## config.mk

```make
export PLATFORM = asap7
export DESIGN_NAME = tap_state_fsm
export DESIGN_NICKNAME = d
export VERILOG_FILES = /design/src/rtl/tap_pkg.sv /design/src/rtl/tap_next_state.sv /design/src/rtl/tap_state_fsm.sv
export SDC_FILE = /design/constraint.sdc
export NUM_CORES = 1
export LEC_CHECK = 0
export ABC_AREA = 0
export BUFFER_PORTS_ARGS = -buffer_cell BUFx2_ASAP7_75t_R
export CAP_MARGIN = 25
export CORE_AREA = 2 2 6.1 6.3
export CORNER = BC
export CTS_CLUSTER_DIAMETER = 15
export DETAILED_ROUTE_END_ITERATION = 6
export DIE_AREA = 0 0 8.1 8.3
export PLACE_DENSITY = 0.7
export SLEW_MARGIN = 30
export SYNTH_ARGS = -nofsm -noshare
export SYNTH_HDL_FRONTEND = slang
export SYNTH_SLANG_ARGS = --single-unit
export TNS_END_PERCENT = 1
```

## constraint.sdc

```tcl
# times in ps, capacitances in fF
create_clock -name tck -period 170 [get_ports tck]
set_input_delay 25.5 -clock tck [delete_from_list [all_inputs] [get_ports tck]]
set_output_delay 25.5 -clock tck [all_outputs]
set_load 5 [all_outputs]
```

## src/rtl/tap_pkg.sv

```systemverilog
// Shared TAP state codes and helpers for the IEEE 1149.1 state register and the downstream decoder.
package tap_pkg;

  typedef enum logic [3:0] {
    TAP_TLR      = 4'd0,
    TAP_RTI      = 4'd1,
    TAP_SEL_DR   = 4'd2,
    TAP_SEL_IR   = 4'd3,
    TAP_CAP_DR   = 4'd4,
    TAP_SH_DR    = 4'd5,
    TAP_EX1_DR   = 4'd6,
    TAP_PAUSE_DR = 4'd7,
    TAP_EX2_DR   = 4'd8,
    TAP_UP_DR    = 4'd9,
    TAP_CAP_IR   = 4'd10,
    TAP_SH_IR    = 4'd11,
    TAP_EX1_IR   = 4'd12,
    TAP_PAUSE_IR = 4'd13,
    TAP_EX2_IR   = 4'd14,
    TAP_UP_IR    = 4'd15
  } tap_state_t;

  // Select-DR plus the whole DR column, Capture-DR through Update-DR.
  function automatic logic is_dr_path(input tap_state_t state);
    logic result;
    case (state)
      TAP_SEL_DR, TAP_CAP_DR, TAP_SH_DR, TAP_EX1_DR,
      TAP_PAUSE_DR, TAP_EX2_DR, TAP_UP_DR: result = 1'b1;
      default:                             result = 1'b0;
    endcase
    return result;
  endfunction

endpackage

```

## src/rtl/tap_next_state.sv

```systemverilog
// Combinational TAP transition graph: next state from current state and TMS.
module tap_next_state
  import tap_pkg::*;
(
  input  tap_state_t code,
  input  logic       tms,
  output tap_state_t next_code
);

  // Transition table; each arm is the TMS=1 / TMS=0 successor.
  always_comb begin
    next_code = TAP_TLR;
    case (code)
      TAP_TLR:      next_code = tms ? TAP_TLR      : TAP_RTI;
      TAP_RTI:      next_code = tms ? TAP_SEL_DR   : TAP_RTI;
      TAP_SEL_DR:   next_code = tms ? TAP_SEL_IR   : TAP_CAP_DR;
      TAP_SEL_IR:   next_code = tms ? TAP_TLR      : TAP_CAP_IR;
      TAP_CAP_DR:   next_code = tms ? TAP_EX1_DR   : TAP_SH_DR;
      TAP_SH_DR:    next_code = tms ? TAP_EX1_DR   : TAP_SH_DR;
      TAP_EX1_DR:   next_code = tms ? TAP_UP_DR    : TAP_PAUSE_DR;
      TAP_PAUSE_DR: next_code = tms ? TAP_EX2_DR   : TAP_PAUSE_DR;
      TAP_EX2_DR:   next_code = tms ? TAP_UP_DR    : TAP_SH_DR;
      TAP_UP_DR:    next_code = tms ? TAP_SEL_DR   : TAP_RTI;
      TAP_CAP_IR:   next_code = tms ? TAP_EX1_IR   : TAP_SH_IR;
      TAP_SH_IR:    next_code = tms ? TAP_EX1_IR   : TAP_SH_IR;
      TAP_EX1_IR:   next_code = tms ? TAP_UP_IR    : TAP_PAUSE_IR;
      TAP_PAUSE_IR: next_code = tms ? TAP_EX2_IR   : TAP_PAUSE_IR;
      TAP_EX2_IR:   next_code = tms ? TAP_UP_IR    : TAP_SH_IR;
      TAP_UP_IR:    next_code = tms ? TAP_SEL_DR   : TAP_RTI;
      default:      next_code = TAP_TLR;
    endcase
  end

endmodule

```

## src/rtl/tap_state_fsm.sv

```systemverilog
// TAP controller state register with state-change strobe and DR-path flag.
// Optional Run-Test/Idle cycle counter enabled by defining TAP_RTI_CNT_EN.
module tap_state_fsm
  import tap_pkg::*;
#(
  parameter int RTI_CNT_W = 16
) (
  input  logic       tck,
  input  logic       trst_n,
  input  logic       tms,
  output logic [3:0] code,
  output logic       state_chg,
  output logic       dr_path
`ifdef TAP_RTI_CNT_EN
  ,
  output logic [RTI_CNT_W-1:0] rti_cnt
`endif
);

  if (RTI_CNT_W < 1 || RTI_CNT_W > 32) begin : g_bad_width
    $error("tap_state_fsm: RTI_CNT_W must be in 1..32");
  end

  tap_state_t code_r;
  tap_state_t next_code_s;
  logic       state_chg_r;
  logic       dr_path_r;
  logic       state_chg_s;
  logic       dr_path_s;

  tap_next_state u_next_state (
    .code      (code_r),
    .tms       (tms),
    .next_code (next_code_s)
  );

  // Strobe and DR flag are derived from the next state so they register alongside CODE.
  always_comb begin
    state_chg_s = (next_code_s != code_r);
    dr_path_s   = is_dr_path(next_code_s);
  end

  // State, strobe and DR-path registers; reset wins over TMS.
  always_ff @(posedge tck) begin
    if (!trst_n) begin
      code_r      <= TAP_TLR;
      state_chg_r <= 1'b0;
      dr_path_r   <= 1'b0;
    end else begin
      code_r      <= next_code_s;
      state_chg_r <= state_chg_s;
      dr_path_r   <= dr_path_s;
    end
  end

  assign code      = code_r;
  assign state_chg = state_chg_r;
  assign dr_path   = dr_path_r;

`ifdef TAP_RTI_CNT_EN
  logic [RTI_CNT_W-1:0] rti_cnt_r;
  logic [RTI_CNT_W-1:0] rti_cnt_s;

  // Counts consecutive edges landing in RTI, holding at all-ones.
  always_comb begin
    rti_cnt_s = {RTI_CNT_W{1'b0}};
    if (next_code_s == TAP_RTI) begin
      if (code_r != TAP_RTI) begin
        rti_cnt_s = RTI_CNT_W'(1);
      end else if (rti_cnt_r != {RTI_CNT_W{1'b1}}) begin
        rti_cnt_s = rti_cnt_r + RTI_CNT_W'(1);
      end else begin
        rti_cnt_s = rti_cnt_r;
      end
    end else begin
      rti_cnt_s = {RTI_CNT_W{1'b0}};
    end
  end

  // Counter register.
  always_ff @(posedge tck) begin
    if (!trst_n) begin
      rti_cnt_r <= {RTI_CNT_W{1'b0}};
    end else begin
      rti_cnt_r <= rti_cnt_s;
    end
  end

  assign rti_cnt = rti_cnt_r;
`endif

endmodule

```

Word-level counts from Yosys, hierarchy flattened
Index checks and enable logic that the tools add are counted.
Word-level totals
  logic and storage cells: 45
  output and inout bits: 6
  register bits after elaboration: 6
Operators by class
  equal/unequal tests: 23
  reduce and logical (&&, ||, !) cells: 5
  mux-type cells: 14
Operators with widths (number)
  4-bit one-hot mux with 12 select lines: 1
  4-bit == test (second input constant): 10
  4-bit by 3-bit == test with 1-bit output (second input constant): 8
  4-bit two-way mux: 4
  4-bit by 2-bit == test with 1-bit output (second input constant): 3
  3-bit two-way mux: 3
  2-bit two-way mux: 4
  7-bit OR reduction: 1
  4-bit by 1-bit == test with 1-bit output (second input constant): 1
  4-bit zero test: 1
  4-bit inequality test: 1
  2-bit OR reduction: 2
  3-bit OR reduction: 1
  1-bit two-way mux: 2

Depth between registers and ports, before layout
Gate-level depths: netlist (run 1).
  depth after elaboration: 6
  gate-level depth with buffers: 5

Modules after synthesis
A second synthesis (run 1) with hierarchy kept.
Second synthesis, totals
  cell total of the unflattened synthesis: 62
  area total of the unflattened synthesis: 7.290 µm²
Modules (own cells, without submodules)
  tap_state_fsm: instances 1, area an instance 3.805 µm², sequential area each 1.750 µm², cells each 28
  tap_next_state: instances 1, area an instance 3.485 µm², sequential area each 0.000 µm², cells each 34

Least setup slack after synthesis (run 1)
No wires, ideal clock.
  kind: reg2reg
  from: reg code_r[3], in the netlist code[3]
  to: reg code_r[3], in the netlist code[3]
  clock period less this slack: 142.9 ps
  data arrival time: 127.9 ps
  cell stages (with the launch flop): 6
  buffers on the path: 1
  setup slack: 27.1 ps
  cells stage by stage: DFFHQNx1 > BUFx6f > OA211x2 > AO21x1 > OAI22x1 > AND2x2
On the way
  longest elaborated chain between the ends: 3
RTL lines
  start: declaration: RTL line tap_state_fsm.sv:24  | tap_state_t code_r;
  start signal: assignment: RTL line tap_state_fsm.sv:50  | code_r <= next_code_s;
  4-bit by 1-bit == test with 1-bit output (tied with other cells): RTL line tap_next_state.sv:13  | case (code)
  3-bit OR reduction (no line) / 2-bit OR reduction (equally long branches)
  4-bit one-hot mux with 12 select lines (*): RTL line tap_next_state.sv:13
Mark *: on every way between the ends. The rest lies on a longest branch, timed or not.
A chain may end at the register's enable or synchronous reset.

Final worst setup path (run 1)
  from: reg code_r[0], in the netlist code[0]
  to: out code[0]
RTL lines
  end: declaration: RTL line tap_state_fsm.sv:11  | output logic [3:0] code,
No word-level cell between the ends.

==> reports/summary.txt, run 1 <==
status: finished, final reports clean
Pwr per Cell Area: 19,600 nW/um^2
Tmin final: 157 ps
async set or reset register ratio after synthesis: 0
max-cap violations: 0
post-route cell area: 7.86 um^2
Die Wd: 8.10 um
Final Total Pwr: 0.000154 W
drt drc: 0
WS Path Type: reg -> out
Vias/cell: 5.57
maximum clock rate: 6390 MHz
crit path to: code[0]
Post-Layout Cell Count: 93
clock input transition at the sequential cells of the worst setup and hold paths: 9 ps
hold crit path type: in -> reg
layout cell share with drive strength beyond 1: 0.492
Overflow after GRT: 0
Synth Warn #: 1
largest net degree at the start of global routing: 15
CP arrival: 131 ps
# H-tree levels: 1
Clock Tree Buf Depth: 2
hold_buf cts: 0
Distinct cells, synth: 23
Worst-Margin Slew: 56.7 ps
Main synth FF type: DFFHQNx1
diodes inserted: 0
unrepaired setup endpoints after global routing: false
crit end category: primary output
reg-to-reg endpoint: code[3]
dpl cell area: 7.64 um^2
HPWL after detailed placement: 91.2 um
Worst Path Required: 145 ps
Pleak: 4.72 nW
hold path start: trst_n
initial core utilization: 0.398
CP Launch Type: register
setup bufs post-CTS: 0
Synth Area per Inst: 0.119 um^2
footprint of the multi-input gates: 3.66 um^2
Post-CTS Resized: 0
Clock Sinks: 6
Antenna Nets Post-Route: 0
die area: 67.2 um^2
drt total wl: 124 um
vias post-DR: 518
post-synthesis sequential area ratio: 0.271
IO buf count: 8
vias in the first global route: 479
Cell Count Post-Placement: 90
Setup crit start: code[0]
DRT Pass-1 Iters: 2
core area: 16.2 um^2
Syn-to-layout area delta: 22.0%
CTS tree: built
final hold vios: 0
fin. max-slew vios: 0
Initial DRC Count: 44
Layout Skew: 0.883 ps
GP Congestion: 0.509
Num CTS Buffers: 3
Synth Register Bits: 6
CP max FO: 11
Worst R2R Start: code[2]
Syn Nets: 57
reg2reg setup slack: 20 ps
Max transition margin: 0.823
Mapped Area: 6.44 um^2
io pins: 9
row cnt: 15
first-pass GRT wire length: 206 um
DR WL/cell: 1.33 um
Syn Inst Count: 54
Worst VDD drop: 4140 uV
register area: 1.75 um^2
fin nets: 68
final setup fails: 0
Final period util: 0.921
clock latency on the worst-skew pair: 26 ps
most frequent cells in the layout: 11 x BUFx2, 7 x INVx1, 7 x OA211x2
TNS Setup: 0 ps
leading cell type in the layout, fill and taps excluded: BUFx2
CTS root buf: BUFx2
DIE HEIGHT: 8.30 um
R2R cell count: 4
fillcell total: 92
All-Layer GR Usage: 0.0238
-- worst min path at each step --
| stage | to | slack (ps) | cells after the start |
|---|---|---|---|
| after floorplan | code[0] | 27 | 2 |
| after global placement | code[0] | 48 | 3 |
| after detailed placement | dr_path | 48 | 2 |
| after CTS | dr_path | 19 | 2 |
| after global routing | dr_path | 19 | 2 |
| final | dr_path | 20 | 2 |
-- through the flow --
| stage | setup WS [ps] | hold WS (ps) | utilization |
|---|---|---|---|
| after floorplan | 27.1 | 27.4 | - |
| after global placement | 17.9 | 47.6 | 0.472 |
| after detailed placement | 15.5 | 47.8 | 0.472 |
| after CTS | 15.5 | 19.1 | 0.486 |
| after global routing | 11.9 | 18.7 | 0.486 |
| final | 13.4 | 19.6 | 0.486 |
-- registers in the layout, indices dropped and copies added, names as in the netlist --
name,cells
code,4
dr_path,1
state_chg,1
-- logic make-up (layout without fill, tap and decap cells) --
| logic type | count (synthesis) | count (layout) | synth area share |
|---|---|---|---|
| compound gates | 20 | 20 | 0.353 |
| buf+inv | 14 | 23 | 0.161 |
| simple gates | 12 | 12 | 0.167 |
| flops | 6 | 6 | 0.271 |
| fa+ha+maj | 1 | 1 | 0.0204 |
| xor+xnor | 1 | 1 | 0.0271 |
-- metal layers --
layer	wire length, um	up-vias	global-route usage	share of wire
M1	-	206	-	-
M3	57	29	0.0395	0.46
M7	0	-	0	0
M6	0	0	0	0
M2	47	276	0.0503	0.38
M5	7	0	0.0187	0.056
M4	12	7	0.00960	0.097
-- synth_stat cells (2+ instances only) --
| master | instances | area share |
|---|---|---|
| BUFx6f | 2 | 0.045 |
| OA211x2 | 7 | 0.13 |
| NAND2x1 | 3 | 0.041 |
| BUFx3 | 2 | 0.027 |
| NOR2x1 | 2 | 0.027 |
| AND2x2 | 2 | 0.027 |
| OA21x2 | 4 | 0.063 |
| AO21x1 | 4 | 0.054 |
| DFFHQNx1 | 6 | 0.27 |
| OR3x1 | 3 | 0.041 |
| INVx1 | 7 | 0.048 |
-- worst max-delay path, stage by stage (launching register included) --
cell	delay (ps)
DFFHQNx1	39
BUFx3	22
INVx1	16
BUFx2	23
-- area by class of cell --
cell class / instances / share of cell area
timing repair buffer: 11 / 0.115
inverter: 9 / 0.0575
multi-input combinational: 34 / 0.466
sequential: 6 / 0.223
tap: 30 / 0.111
clock buffer: 3 / 0.0278
-- power breakdown --
part / switching [W] / internal, W
Sequential: 0.00000379 / 0.0000587
Clock: 0.0000196 / 0.0000234
Combinational: 0.0000248 / 0.0000239
Total: 0.0000482 / 0.000106
Note: power is estimated with default switching activity, not from simulation.
==> run 2, diff against run 1 <==
- CELL_PAD_IN_SITES_DETAIL_PLACEMENT: not set -> 1
- CELL_PAD_IN_SITES_GLOBAL_PLACEMENT: not set -> 2
- CORE_AREA: 2 2 6.1 6.3 -> not set
- CORE_UTILIZATION: not set -> 33
- DIE_AREA: 0 0 8.1 8.3 -> not set
- PLACE_DENSITY: 0.7 -> 0.86
==> reports/summary.txt, run 2 (synthesis gave the netlist of run 1 again) <==
status: finished, final reports clean
final hold vios: 0
Overflow after GRT: 0
Num CTS Buffers: 3
CP max FO: 7
Tmin final: 153 ps
TNS Setup: 0 ps
CTS tree: built
Vias/cell: 5.26
Worst Path Required: 145 ps
first-pass GRT wire length: 211 um
Pleak: 4.57 nW
DIE HEIGHT: 6.42 um
CP Launch Type: register
leading cell type in the layout, fill and taps excluded: BUFx2
hold_buf cts: 0
Worst-Margin Slew: 56.4 ps
final design utilization: 0.416
Cell Count Post-Placement: 92
DR WL/cell: 1.35 um
most frequent cells in the layout: 11 x BUFx2, 7 x INVx1, 7 x OA211x2
layout cell share with drive strength beyond 1: 0.492
CTS root buf: BUFx2
Initial DRC Count: 15
maximum clock rate: 6530 MHz
flip-flop count of the largest register, all copies and words added: 4
HPWL after detailed placement: 94.6 um
fin. max-slew vios: 0
IO buf count: 8
setup bufs post-CTS: 0
vias post-DR: 500
CP arrival: 128 ps
diodes inserted: 0
Antenna Nets Post-Route: 0
drt total wl: 128 um
Max transition margin: 0.824
crit end category: primary output
Clock Sinks: 6
hold crit path type: in -> reg
clock input transition at the sequential cells of the worst setup and hold paths: 10 ps
GP Congestion: 0.469
Setup WS post-layout: 17.0 ps
Clock Tree Buf Depth: 2
All-Layer GR Usage: 0.0418
row cnt: 16
initial core utilization: 0.341
# H-tree levels: 1
core area: 18.9 um^2
io pins: 9
Layout Skew: 1.45 ps
WS Path Type: reg -> out
reg2reg setup slack: 19 ps
unrepaired setup endpoints after global routing: false
final setup fails: 0
fin nets: 68
largest net degree at the start of global routing: 15
Die Wd: 6.42 um
DRT Pass-1 Iters: 3
clock latency on the worst-skew pair: 27 ps
vias in the first global route: 491
Post-CTS Resized: 0
max-cap violations: 0
drt drc: 0
Syn-to-layout area delta: 22.0%
Final period util: 0.900
Worst VDD drop: 5260 uV
pre-CTS setup slack: 14.6 ps
die area: 41.2 um^2
Pwr per Cell Area: 19,800 nW/um^2
Post-Layout Cell Count: 95
## run 2: changes by cell type in the layout (fill, tap and decap cells not counted)
cell,previous run,this run
BUFx3,2,3
BUFx6f,1,0
## run 2: final cells by class
| cell class | count | area [um^2] |
|---|---|---|
| Timing Repair Buffer | 11 | 0.846 |
| Inverter | 9 | 0.452 |
| Tap cell | 32 | 0.933 |
| Fill cell | 129 | 11.0 |
| Sequential cell | 6 | 1.75 |
| Multi-Input combinational cell | 34 | 3.66 |
| Clock buffer | 3 | 0.219 |
## run 2: worst max-delay path, cell delays in order (launching register included)
cell and delay [ps]:
DFFHQNx1 53, INVx1 23, BUFx2 24
## run 2: layer usage
layer | up-vias | wire (um) | GRT usage
M7 | - | 0 | 0
M2 | 255 | 48 | 0.0812
M4 | 7 | 12 | 0.0172
M1 | 206 | - | -
M3 | 32 | 61 | 0.0810
M6 | 0 | 0 | 0
M5 | 0 | 6 | 0.0259
## run 2: power breakdown
group	total (W)	internal (W)	switching (W)
combinational	0.0000471	0.0000238	0.0000233
clock	0.0000446	0.0000235	0.0000211
sequential	0.0000641	0.0000587	0.00000545
## run 2: worst paths after layout
kind / start / end / cells past startpoint
worst max-delay path: code[0] / code[0] / 2
worst min-delay path: trst_n / dr_path / 2
worst max register to register: code[3] / code[1] / 4
worst min register to register: code[0] / code[2] / 1
## run 2: through the flow
step	area [um^2]	hold WS, ps	power [W]
2_1_floorplan	6.44	27.4	0.000106
3_3_place_gp	7.64	47.8	0.000113
3_5_place_dp	7.64	48.0	0.000113
4_1_cts	7.86	18.5	0.000157
5_1_grt	7.86	18.7	0.000161
6_report	7.86	18.9	0.000156
